## src/rtl/call_stack.sv

```systemverilog
// call_stack: return-address LIFO for CALL/RET. It registers next_pc and redirect for the fetch-path PC mux.
module call_stack #(
    parameter int DEPTH = 8,
    parameter int AW    = 8,
    parameter int CW    = 4
) (
    input  logic          clk,
    input  logic          rst_n,
    input  logic          i_en,
    input  logic          i_call,
    input  logic          i_ret,
    input  logic [AW-1:0] i_pc,
    input  logic [AW-1:0] i_addr,
    input  logic          i_clr_err,
    output logic [AW-1:0] o_next_pc,
    output logic          o_redirect,
    output logic [AW-1:0] o_top,
    output logic [CW-1:0] o_count,
    output logic          o_full,
    output logic          o_empty,
    output logic          o_ovf,
    output logic          o_udf,
    output logic          o_conflict
);
    localparam int PW = $clog2(DEPTH);

    logic [AW-1:0] r_mem [DEPTH];
    logic [CW-1:0] r_sp;
    logic [AW-1:0] r_next_pc;
    logic          r_redirect, r_ovf, r_udf, r_conflict;

    logic [AW-1:0] w_ret_addr;
    logic [PW-1:0] w_top_idx;
    logic          w_full, w_empty, w_push, w_pop;

    assign w_ret_addr = i_pc + AW'(1);
    assign w_top_idx  = PW'(r_sp - CW'(1));
    assign w_full     = r_sp == CW'(DEPTH);
    assign w_empty    = r_sp == '0;
    assign w_push     = i_en & i_call & ~i_ret & ~w_full;
    assign w_pop      = i_en & i_ret & ~i_call & ~w_empty;

    // Storage is deliberately not reset; top masks stale entries when empty.
    always_ff @(posedge clk) begin
        if (w_push) r_mem[PW'(r_sp)] <= w_ret_addr;
    end

    always_ff @(posedge clk or negedge rst_n) begin
        if (!rst_n) begin
            r_sp       <= '0;
            r_next_pc  <= '0;
            r_redirect <= 1'b0;
            r_ovf      <= 1'b0;
            r_udf      <= 1'b0;
            r_conflict <= 1'b0;
        end else if (i_en) begin
            r_next_pc  <= w_push ? i_addr : w_pop ? r_mem[w_top_idx] : w_ret_addr;
            r_redirect <= w_push | w_pop;
            r_sp       <= w_push ? r_sp + CW'(1) : w_pop ? r_sp - CW'(1) : r_sp;
            // A new error in the same cycle as clr_err keeps the flag set.
            r_ovf      <= (i_call & ~i_ret & w_full) | (r_ovf & ~i_clr_err);
            r_udf      <= (i_ret & ~i_call & w_empty) | (r_udf & ~i_clr_err);
            r_conflict <= (i_call & i_ret) | (r_conflict & ~i_clr_err);
        end else begin
            r_redirect <= 1'b0;
        end
    end

    assign o_next_pc  = r_next_pc;
    assign o_redirect = r_redirect;
    assign o_top      = w_empty ? '0 : r_mem[w_top_idx];
    assign o_count    = r_sp;
    assign o_full     = w_full;
    assign o_empty    = w_empty;
    assign o_ovf      = r_ovf;
    assign o_udf      = r_udf;
    assign o_conflict = r_conflict;
endmodule

```

## config.mk

```make
export PLATFORM = ihp-sg13g2
export DESIGN_NAME = call_stack
export DESIGN_NICKNAME = d
export VERILOG_FILES = /design/src/rtl/call_stack.sv
export SDC_FILE = /design/constraint.sdc
export NUM_CORES = 1
export LEC_CHECK = 0
export BUFFER_PORTS_ARGS = -buffer_cell sg13g2_buf_4
export CORE_MARGIN = 20
export CORE_UTILIZATION = 52
export CTS_CLUSTER_DIAMETER = 80
export CTS_CLUSTER_SIZE = 6
export DETAILED_ROUTE_END_ITERATION = 10
export MAX_ROUTING_LAYER = Metal4
export PLACE_DENSITY = 0.74
export SLEW_MARGIN = 20
export SYNTH_ARGS = -nofsm -noshare
export SYNTH_HDL_FRONTEND = slang
export SYNTH_SLANG_ARGS = --single-unit
```

## constraint.sdc

```tcl
create_clock -name clk -period 1.12 [get_ports clk]
set_input_delay 0.056 -clock clk [delete_from_list [all_inputs] [get_ports clk]]
set_output_delay 0.056 -clock clk [all_outputs]
set_load 0.03 [all_outputs]
```

## ihp-sg13g2_excerpts/config.mk

```make
# Some lines of ihp-sg13g2/config.mk
# The design's config.mk overrides what is set with ?=.
export DONT_USE_CELLS += \
sg13g2_lgcp_1 \
sg13g2_sighold \
sg13g2_slgcp_1 \
sg13g2_dfrbp_2
export CORE_MARGIN ?= 17.5
export PLACE_DENSITY ?= 0.65
export MIN_ROUTING_LAYER    ?= Metal2
export MAX_ROUTING_LAYER    ?= Metal5
```

## ihp-sg13g2_excerpts/tech.lef

```lef
# Some lines of ihp-sg13g2/lef/sg13g2_tech.lef
LAYER Metal1
  TYPE ROUTING ;
  DIRECTION HORIZONTAL ;
  PITCH 0.42 ;
  WIDTH 0.16 ;
END Metal1
LAYER Metal2
  TYPE ROUTING ;
  DIRECTION VERTICAL ;
  PITCH 0.48 ;
  WIDTH 0.20 ;
END Metal2
LAYER Metal3
  TYPE ROUTING ;
  DIRECTION HORIZONTAL ;
  PITCH 0.42 ;
  WIDTH 0.20 ;
END Metal3
LAYER Metal4
  TYPE ROUTING ;
  DIRECTION VERTICAL ;
  PITCH 0.48 ;
  WIDTH 0.20 ;
END Metal4
LAYER Metal5
  TYPE ROUTING ;
  DIRECTION HORIZONTAL ;
  PITCH 0.42 ;
  WIDTH 0.20 ;
END Metal5
# Some lines of ihp-sg13g2/lef/sg13g2_stdcell.lef
SITE CoreSite
  CLASS CORE ;
  SIZE 0.48 BY 3.78 ;
END CoreSite
```

## ihp-sg13g2_excerpts/setRC.tcl

```tcl
# Some lines of ihp-sg13g2/setRC.tcl
# kohm/um and pF/um, for estimates until the routed wires are extracted.
set_layer_rc -layer Metal2 -resistance 2.53519E-03 -capacitance 1.69121E-04
set_layer_rc -layer Metal3 -resistance 1.54329E-03 -capacitance 1.82832E-04
set_layer_rc -layer Metal4 -resistance 6.31424E-04 -capacitance 1.66454E-04
set_layer_rc -layer Metal5 -resistance 6.84051E-04 -capacitance 8.57431E-05
set_wire_rc -signal -resistance 2.07259E-03 -capacitance 1.73072E-04
set_wire_rc -clock -resistance 2.48603E-03 -capacitance 1.44812E-04
```

## ihp-sg13g2_excerpts/cells.lib

```liberty
/* Excerpt of the cell library that the flow read, with its values unchanged. Cells: for some kinds
   of gate, the type with the most total area after synthesis of run 1. Some cells of the worst
   setup path after synthesis of run 1 are included. Some of that path's arcs have their delay
   table, with only the index points near the path's slews and loads. Of an arc's conditions, only
   those that set its delay on the path are kept. The other tables are samples, cut to their first
   index points. Other cells, attributes and tables are omitted. */
/* ihp-sg13g2/lib/sg13g2_stdcell_typ_1p20V_25C.lib */
library (sg13g2_stdcell_typ_1p20V_25C) {
  delay_model : table_lookup;
  capacitive_load_unit (1,pf);
  leakage_power_unit : "1pW";
  time_unit : "1ns";
  voltage_unit : "1V";
  input_threshold_pct_fall : 50;
  input_threshold_pct_rise : 50;
  nom_temperature : 25;
  nom_voltage : 1.2;
  output_threshold_pct_fall : 50;
  output_threshold_pct_rise : 50;
  slew_lower_threshold_pct_fall : 20;
  slew_lower_threshold_pct_rise : 20;
  slew_upper_threshold_pct_fall : 80;
  slew_upper_threshold_pct_rise : 80;
  operating_conditions (sg13g2_stdcell_typ_1p20V_25C) {
    process : 1;
    temperature : 25;
    voltage : 1.2;
  }
  lu_table_template (TIMING_DELAY_7x7ds1) {
    variable_1 : input_net_transition;
    variable_2 : total_output_net_capacitance;
  }
  power_lut_template (passive_POWER_7x1ds1) {
    variable_1 : input_transition_time;
  }
  cell (sg13g2_a21oi_1) {
    area : 9.072;
    cell_leakage_power : 114.477;
    pin (Y) {
      direction : "output";
      function : "!((A1*A2)+B1)";
      timing () {
        related_pin : "A2";
        timing_sense : negative_unate;
        timing_type : combinational;
        cell_rise (TIMING_DELAY_7x7ds1) {
          index_1 ("0.0186, 0.0966");
          index_2 ("0.001, 0.0234");
          values ( \
            "0.0549455, 0.186451", \
            "0.0831245, 0.219637" \
          );
        }
      }
    }
    pin (A1) {
      direction : "input";
      capacitance : 0.00301392;
      rise_capacitance : 0.00298592;
      fall_capacitance : 0.00304192;
    }
    pin (A2) {
      direction : "input";
      capacitance : 0.00304949;
      rise_capacitance : 0.00309582;
      fall_capacitance : 0.00300316;
    }
    pin (B1) {
      direction : "input";
      capacitance : 0.00287829;
      rise_capacitance : 0.0029488;
      fall_capacitance : 0.00280779;
    }
  }
  cell (sg13g2_buf_2) {
    area : 9.072;
    pin (X) {
      direction : "output";
      function : "A";
      timing () {
        related_pin : "A";
        timing_sense : positive_unate;
        timing_type : combinational;
        cell_rise (TIMING_DELAY_7x7ds1) {
          index_1 ("0.0186, 0.0966");
          index_2 ("0.001, 0.0468, 0.078");
          values ( \
            "0.0560683, 0.126202, 0.169967", \
            "0.0935084, 0.164723, 0.20844" \
          );
        }
      }
    }
    pin (A) {
      direction : "input";
      capacitance : 0.00261926;
      rise_capacitance : 0.002663;
      fall_capacitance : 0.00257552;
    }
  }
  cell (sg13g2_buf_8) {
    area : 23.5872;
    pin (X) {
      direction : "output";
      function : "A";
      timing () {
        related_pin : "A";
        timing_sense : positive_unate;
        timing_type : combinational;
        cell_rise (TIMING_DELAY_7x7ds1) {
          index_1 ("0.0186, 0.0966, 0.174, 0.3294");
          index_2 ("0.001, 0.1872");
          values ( \
            "0.0558704, 0.128711", \
            "0.0936785, 0.167695", \
            "0.118276, 0.194256", \
            "0.153844, 0.234287" \
          );
        }
      }
    }
    pin (A) {
      direction : "input";
      capacitance : 0.00856578;
      rise_capacitance : 0.00870885;
      fall_capacitance : 0.00842272;
    }
  }
  cell (sg13g2_dfrbpq_1) {
    area : 48.9888;
    cell_leakage_power : 510.516;
    pin (Q) {
      direction : "output";
      function : "IQ";
      timing () {
        related_pin : "CLK";
        timing_sense : non_unate;
        timing_type : rising_edge;
        cell_rise (TIMING_DELAY_7x7ds1) {
          index_1 ("0.0186, 0.0966, 0.174");
          index_2 ("0.0234, 0.039");
          values ( \
            "0.221556, 0.264872", \
            "0.259702, 0.303134", \
            "0.28525, 0.328671" \
          );
        }
      }
    }
    pin (CLK) {
      direction : "input";
      capacitance : 0.00276968;
      rise_capacitance : 0.00296935;
      fall_capacitance : 0.00253673;
      internal_power () {
        rise_power (passive_POWER_7x1ds1) {
          index_1 ("0.0186, 0.0966");
          values ( \
            "0.0110468, 0.0106605" \
          );
        }
      }
    }
    pin (D) {
      direction : "input";
      capacitance : 0.00141962;
      rise_capacitance : 0.00140953;
      fall_capacitance : 0.00142972;
    }
    pin (RESET_B) {
      direction : "input";
      capacitance : 0.00508666;
      rise_capacitance : 0.00509659;
      fall_capacitance : 0.00507838;
    }
    ff (IQ,IQN) {
      clear : "RESET_B'";
      clocked_on : "CLK";
      next_state : "D";
    }
  }
  cell (sg13g2_mux4_1) {
    area : 38.1024;
    cell_leakage_power : 464.975;
    pin (X) {
      direction : "output";
      function : "(A0*(!S0*!S1))+(A1*(S0*!S1))+(A2*(!S0*S1))+(A3*(S0*S1))";
      timing () {
        related_pin : "S0";
        timing_sense : negative_unate;
        timing_type : combinational;
        when : "(A2 * !A3 * S1)";
        cell_fall (TIMING_DELAY_7x7ds1) {
          index_1 ("0.0966, 0.174");
          index_2 ("0.001, 0.0234");
          values ( \
            "0.234428, 0.315231", \
            "0.259685, 0.3404" \
          );
        }
      }
    }
    pin (A0) {
      direction : "input";
      capacitance : 0.0027824;
      rise_capacitance : 0.00282588;
      fall_capacitance : 0.00273892;
    }
    pin (A1) {
      direction : "input";
      capacitance : 0.00275974;
      rise_capacitance : 0.00280055;
      fall_capacitance : 0.00271894;
    }
    pin (A2) {
      direction : "input";
      capacitance : 0.00278105;
      rise_capacitance : 0.0028228;
      fall_capacitance : 0.0027393;
    }
    pin (A3) {
      direction : "input";
      capacitance : 0.00284281;
      rise_capacitance : 0.00288339;
      fall_capacitance : 0.00280222;
    }
    pin (S0) {
      direction : "input";
      capacitance : 0.00824878;
      rise_capacitance : 0.00983066;
      fall_capacitance : 0.0066669;
    }
    pin (S1) {
      direction : "input";
      capacitance : 0.00501805;
      rise_capacitance : 0.0050733;
      fall_capacitance : 0.0049628;
    }
  }
}
```

The excerpt's cells in the synthesized netlist of run 1
cells by type
  library cell                   count  total area (um2)
  dfrbpq_1                       80     3919.1
  a21oi_1                        63     571.5
  mux4_1                         14     533.4
  buf_2                          11     99.8
  buf_8                          4      94.3
  types not in the excerpt (28)  204    2000.8
  total                          376    7219.0

Slew, load and delay along the worst setup path after synthesis of run 1
No wires, ideal clock.

start of the path
  kind = flip-flop to flip-flop
  clock arrival at the launching flip-flop = 0.0000 ns

arc by arc
  library cell  timing arc  transitions  slew at the input (ns)  fanout  load capacitance (pF)  arc delay (ns)
  dfrbpq_1      CLK->Q      rise->rise   0.0000                  2       0.0387                 0.2549
  buf_8         A->X        rise->rise   0.1644                  9       0.0485                 0.1345
  buf_8         A->X        rise->rise   0.0433                  10      0.0570                 0.0899
  buf_2         A->X        rise->rise   0.0424                  10      0.0738                 0.1758
  mux4_1        S0->X       rise->fall   0.1587                  1       0.0030                 0.2619
  a21oi_1       A2->Y       fall->rise   0.0400                  2       0.0061                 0.0932
  a22oi_1       A2->Y       rise->fall   0.0790                  1       0.0014                 0.0737

at the end point
  data arrival time = 1.0839 ns
  data required time = 0.9890 ns
  setup slack = -0.0949 ns

==> qor.csv, run 1 <==
stage,metric,value,unit
status,status,finished with violations,
status,failing checks,"max-fanout violations, negative setup slack",
min_path,hold_sp,i_addr[4],
sta,minimum clock period,1388,ps
cts,CTS Buffer Depth,2,
logic_synthesis,synthesized area,7219,um^2
cts,TritonCTS clock tree,built,
routing,Post-Route WL,16530,um
sta,Final Setup Violations,20,
routing,Vias,3630,
global_routing,vias in the first global route,3650,
logic_synthesis,Synth area leaders,"dfrbpq_1 (54%), a21oi_1 (7.9%), mux4_1 (7.4%)",
sta,worst hold margin,50.32,ps
routing,DRT Metal2 WL,8821,um
setup_path,crit path launch,o_count[1],
pwr,power after layout,13480,uW
die,Die H,157.8,um
logic_synthesis,register area share after synthesis,54.29,%
global_routing,largest net degree at the start of global routing,17,
global_routing,initial antenna violation count,0,
logic_synthesis,"area leader, netlist",dfrbpq_1,
routing,Initial DRC Count,221,
cts,CTS Sinks,80,
die,die area,24910,um^2
cts,Worst-path clk slew,30,ps
logic_synthesis,top-area cell type share of the netlist area,54.29,%
min_path,Hold Path Class,input port to flip-flop,
final_layout,most frequent cells in the layout,"dfrbpq_1 (77), buf_1 (70), tiehi (64)",
routing,drt wl/cell,27.06,um
routing,DR DRC count,0,
setup_path,Crit Path Max Fanout,7,
final_layout,fraction of layout cells with a size suffix above 1,25.37,%
global_routing,first-pass GRT wire length,24970,um
setup_path,Setup CP Type,flip-flop to output port,
sta,final hold violations,0,
final_layout,layout net count,620,
run,max cap viols,0,
final_layout,Filler cells,504,
logic_synthesis,ys flop type,dfrbpq_1,
setup_path,Crit Reg-Reg Startpoint,o_count[1],
final_layout,Antenna diodes,0,
sta,pins over their fanout limit,1,
logic_synthesis,Mapped Cells,376,
cts,CTS Root Cell,buf_4,
routing,Via density,5.941,
sta,min setup slack post-route,-268.0,ps
sta,fin crit share,123.9,%
die,# Taps,0,
placed_design,setup slack at placement,-65.73,ps
die,I/O pin total,48,
cts,Num CTS Buffers,17,
placed_design,number of port buffers,47,
routing,Antenna Nets Post-Route,0,
sta,Max Transition Viols Final,0,
cts,H-Tree Level Count,4,
final_layout,"commonest non-fill, non-tap cell in the layout",dfrbpq_1,
logic_synthesis,"Avg Cell Area, Syn",19.20,um^2
setup_path,CP arrival,1330,ps
die,num rows,30,
sta,maximum clock frequency,0.7205,GHz
sta,skew final,3.261,ps
die,Core Area,13340,um^2
setup_path,CP required,1060,ps
sta,RSZ-0062 raised after global routing,true,
logic_synthesis,yosys warns,1,
routing,drt pass-1 iters,4,
pwr,PD cells,1316,nW/um^2
logic_synthesis,"Distinct cells, synth",33,
cts,clock latency on the worst-skew pair,340,ps
die,initial core utilization,54.14,%
logic_synthesis,Yosys reg bits,80,
die,Die X-Extent,157.8,um
placed_design,routability cong.,0.5739,
pwr,Pleak,0.2914,uW
setup_path,endpoint class of the critical path,output port,
global_routing,grt ovf,0,
sta,Rel. slew slack,85.61,%
routing,DR WL Metal3,6812,um
pwr,VDD IR-drop max,23970,uV
setup_path,Critical Path Start Type,flip-flop,
routing,Metal4 wire len,898,um
final_layout,synthesis-to-layout area growth,41.85,%
sta,post-route setup TNS,-3012,ps
sta,Worst-Margin Slew,360.8,ps
placed_design,HPWL Detailed,11920,um
global_routing,gr usage total,12.75,%
## cell type report
type | count | area [um^2] | share of cell area (%)
clock buffers | 32 | 500.8 | 4.890
inverters | 19 | 117.9 | 1.152
multi-input cells | 253 | 3006 | 29.36
flip-flops and latches | 80 | 3925 | 38.32
tie cells | 64 | 464.5 | 4.536
repair buffers | 163 | 2226 | 21.74
## critical path: stages, from the launching register on
cell and delay [ps]:
dfrbpq_2 220, o21ai_1 130, and2_2 210, mux2_1 220, nor2_2 110, buf_8 110
## worst paths after layout
path	end	slack, ps	depth (start not counted)
max in group asynchronous	o_next_pc[2]	560	3
min in group asynchronous	o_next_pc[5]	290	2
min reg2reg	o_conflict	300	2
max reg2reg	o_next_pc[6]	-160	7
min	o_next_pc[4]	50	4
max	o_top[6]	-270	5
## routing by layer
layer | vias to the layer above | global-route usage [%] | share of wire [%]
Metal5 | - | - | 0
Metal4 | 0 | 0.1117 | 5.4
Metal3 | 158 | 13.57 | 41
Metal2 | 1675 | 24.34 | 53
Metal1 | 1797 | - | -
## registers in the layout (all words and copies together), names as in the netlist
signal      cells
o_count         4
o_ovf           1
o_redirect      1
o_conflict      1
o_next_pc       8
o_udf           1
r_mem          64
## repair_timing
action / 4_1_cts / 5_1_grt
hold buffers: 10 / 0
resized for setup: 57 / 23
endpoints found under the hold margin: 10 / 0
pin swaps: 16 / 18
setup buffers: 27 / 9
setup endpoints to repair: 24 / 62
## stage by stage
stage	cells	cell area (um^2)	utilization, %
final	611	10240	76.79
after detailed placement	537	8881	66.60
after global routing	611	10240	76.79
after global placement	537	8881	66.60
after CTS	605	10070	75.48
after floorplan	439	7702	-
## power breakdown
group          total (uW)  internal (uW)  switching [uW]
logic                5450           2970            2480
registers            6000           5510             490
clock network        2030           1230             806
total               13500           9710            3770
## kinds of logic after synthesis
logic type,Yosys count,share of synthesized area (%)
AOI/OAI and AO/OA,97,13.44
other,1,0.1005
xor gates and xnor gates,10,2.011
muxes,26,10.41
buffers and inverters,42,5.253
DFF,80,54.29
and+or+nand+nor,120,14.50
## synthesized netlist by cell type, types with 3 or more instances
cell and number:
dfrbpq_1 80, a21oi_1 63, nor2_1 63, inv_1 18, nand2_1 17, mux4_1 14
a22oi_1 12, mux2_1 12, buf_2 11, a221oi_1 9, o21ai_1 8, and2_1 6
nor2b_1 6, buf_1 5, nand3_1 5, xnor2_1 5, xor2_1 5, a21o_1 4
buf_8 4, nand2b_1 4, nor3_2 4, buf_4 3, nor2_2 3, nor4_2 3
Power figures use the tool's default switching activity.
==> run 2: changes to the inputs <==
--- a/config.mk
+++ b/config.mk
@@ -5,6 +5,7 @@
 export SDC_FILE = /design/constraint.sdc
 export NUM_CORES = 1
 export LEC_CHECK = 0
+export ABC_AREA = 1
 export BUFFER_PORTS_ARGS = -buffer_cell sg13g2_buf_4
 export CORE_MARGIN = 20
 export CORE_UTILIZATION = 52
==> run 2 against run 1 <==
Effect of this change: the flow still finishes with violations (max-fanout violations, negative setup slack); critical path depth grew 5; design area is 2.7% higher; sequential share of layout area shrank 1.0 points; routed wire length increased by 4.5%; power increased by 3.8%; combinational power up 7.3%; global-route usage is 0.055 points lower; first-iteration DRC count is 26% higher; via count is 8.9% higher; sequential power increased by 2%; critical endpoint is now o_top[2].
==> qor.csv, run 2 <==
stage,metric,value,unit
sta,post-route setup TNS,-6208,ps
sta,minimum clock period,1472,ps
logic_synthesis,Compound-Gate Fraction of Synth Area,12.40,%
sta,pins over their fanout limit,1,
die,initial core utilization,53.62,%
logic_synthesis,Yosys reg bits,80,
logic_synthesis,largest family of logic cells by synthesized area,simple AND/OR/NAND/NOR gates,
run,max cap viols,0,
cts,Worst-path clk slew,40,ps
setup_path,cell family contributing the most delay on the critical path,buffers and inverters,
logic_synthesis,ys flop type,dfrbpq_1,
final_layout,most frequent cells in the layout,"dfrbpq_1 (78), buf_1 (73), tiehi (64)",
logic_synthesis,xor and xnor area share after synthesis,1.439,%
placed_design,setup slack at placement,-23.20,ps
die,Die X-Extent,156.6,um
setup_path,Critical Path Start Type,flip-flop,
placed_design,number of port buffers,47,
cts,Num CTS Buffers,17,
final_layout,"Cell Count, Final, Fillers Out",682,
logic_synthesis,synthesized area,7063,um^2
routing,Initial DRC Count,279,
placed_design,HPWL Detailed,11620,um
status,status,finished with violations,
global_routing,grt ovf,0,
cts,H-Tree Level Count,4,
sta,maximum clock frequency,0.6793,GHz
sta,Max Transition Viols Final,0,
die,I/O pin total,48,
sta,fin crit share,131.4,%
routing,Vias,3952,
pwr,Pleak,0.2745,uW
sta,min setup slack post-route,-352.0,ps
final_layout,Multi-input gate area,3166,um^2
final_layout,final design utilization,79.85,%
logic_synthesis,Synth area leaders,"dfrbpq_1 (55%), a21oi_1 (7.3%), nor2_1 (7.2%)",
sta,final hold violations,0,
final_layout,synthesis-to-layout area growth,48.91,%
final_layout,FF/Latch Area,3923,um^2
global_routing,first-pass GRT wire length,24750,um
routing,drt pass-1 iters,5,
logic_synthesis,top-area cell type share of the netlist area,55.49,%
pwr,power after layout,13990,uW
cts,CTS Sinks,80,
sta,skew final,4.786,ps
final_layout,layout net count,691,
global_routing,largest net degree at the start of global routing,17,
routing,Post-Route WL,17280,um
setup_path,"slowest stage delay, CP",220,ps
logic_synthesis,Synth top cells by count,"dfrbpq_1 (80), nor2_1 (70), nand2_1 (63)",
global_routing,gr usage total,12.70,%
cts,CTS Root Cell,buf_4,
routing,Antenna Nets Post-Route,0,
global_routing,initial antenna violation count,0,
logic_synthesis,most frequent cell after synthesis,dfrbpq_1,
logic_synthesis,register area share after synthesis,55.49,%
sta,Rel. slew slack,88.52,%
sta,RSZ-0062 raised after global routing,true,
setup_path,CP required,1060,ps
routing,drt wl/cell,25.34,um
min_path,Hold Path Class,input port to flip-flop,
die,num rows,30,
final_layout,max reg flops,64,
logic_synthesis,"Distinct cells, synth",26,
setup_path,CP arrival,1420,ps
die,# Taps,0,
final_layout,Antenna diodes,0,
setup_path,endpoint class of the critical path,output port,
global_routing,vias in the first global route,3827,
setup_path,Setup CP Type,flip-flop to output port,
sta,Worst-Margin Slew,287.8,ps
pwr,PD cells,1330,nW/um^2
pwr,VDD IR-drop max,25650,uV
logic_synthesis,simple-gate share of the synthesized area,22.48,%
cts,TritonCTS clock tree,built,
status,failing checks,"max-fanout violations, negative setup slack",
setup_path,slowest CP cell,dfrbpq_2,
logic_synthesis,"Avg Cell Area, Syn",16.24,um^2
placed_design,routability cong.,0.5598,
logic_synthesis,yosys warns,1,
final_layout,Biggest register,r_mem,
logic_synthesis,"area leader, netlist",dfrbpq_1,
setup_path,Crit Path Max Fanout,7,
logic_synthesis,Mapped Cells,435,
cts,CTS Buffer Depth,2,
sta,Final Setup Violations,53,
setup_path,cells along the critical path,"buf_8, nand2_2, inv_2, buf_8, buf_16, buf_1, a22oi_1, nand3_1, and3_1, buf_4",
routing,DR DRC count,0,
cts,clock latency on the worst-skew pair,340,ps
placed_design,placed cells,593,
setup_path,critical path buffer and inverter count,6,
final_layout,Filler cells,457,
final_layout,fraction of layout cells with a size suffix above 1,32.55,%
die,die area,24510,um^2
setup_path,"most used cell, CP",buf_8,
final_layout,"commonest non-fill, non-tap cell in the layout",dfrbpq_1,
die,Die H,156.6,um
die,Core Area,13170,um^2
logic_synthesis,post-synthesis mux area share,3.597,%
routing,Via density,5.795,
run 2: cell types whose count changed after synthesis, moves of 6 or more:
| cell | before | now |
|---|---|---|
| nor2_1 | 63 | 70 |
| a22oi_1 | 12 | 18 |
| nand2_1 | 17 | 63 |
| a221oi_1 | 9 | 0 |
| o21ai_1 | 8 | 18 |
| a21oi_1 | 63 | 57 |
| and2_1 | 6 | 0 |
| inv_1 | 18 | 26 |
| mux4_1 | 14 | 0 |
| nand3_1 | 5 | 27 |
run 2: timing repair:
| action | CTS | global route |
|---|---|---|
| setup endpoints to repair | 20 | 66 |
| endpoints found under the hold margin | 11 | 2 |
| setup buffers | 23 | 26 |
| resized for setup | 49 | 81 |
| hold buffers | 9 | 2 |
| pin swaps | 12 | 23 |
run 2: area by class of cell:
| type | instances | share of cell area (%) |
|---|---|---|
| Sequential cell | 80 | 37.30 |
| Clock buffer | 32 | 4.761 |
| Tie cell | 64 | 4.416 |
| Timing Repair Buffer | 166 | 21.55 |
| Multi-Input combinational cell | 310 | 30.10 |
| Inverter | 30 | 1.880 |
run 2: routing by layer:
layer   up-vias  wire [um]  track usage, %
Metal3      168       7753           14.83
Metal5        -          0               -
Metal1     1948          -               -
Metal2     1836       8564           22.47
Metal4        0        966          0.1330
run 2: worst min-delay path, cell delays in order:
cell and delay [ps]:
buf_4 60, a21oi_1 50, nor2b_1 80, a21oi_2 60
run 2: logic make-up after synthesis:
kind of cell	after synthesis
AND/OR/NAND/NOR	196
AO/OA/AOI/OAI	93
flip-flops	80
buffers and inverters	44
multiplexers	14
XOR/XNOR	7
other	1
run 2: power by group:
group          switching, uW  internal [uW]
Combinational           2930           2920
Clock                    813           1230
Sequential               542           5550
Total                   4280           9710
run 2: final timing paths:
check | from | to | slack [ps] | depth (start not counted)
max in group asynchronous | rst_n | o_next_pc[3] | 560 | 3
worst max-delay path | o_count[0] | o_top[2] | -350 | 10
min in group asynchronous | rst_n | o_conflict | 300 | 2
worst max register to register | o_count[0] | o_next_pc[6] | -280 | 14
worst min-delay path | i_addr[7] | o_next_pc[7] | 30 | 4
worst min register to register | o_next_pc[1] | o_next_pc[1] | 300 | 2
run 2: stage by stage:
step,instance area [um^2],hold WS [ps]
2_1_floorplan,7648,153.0
4_1_cts,9888,2.673
3_5_place_dp,8780,241.7
5_1_grt,10520,16.40
3_3_place_gp,8780,238.1
6_report,10520,32.90
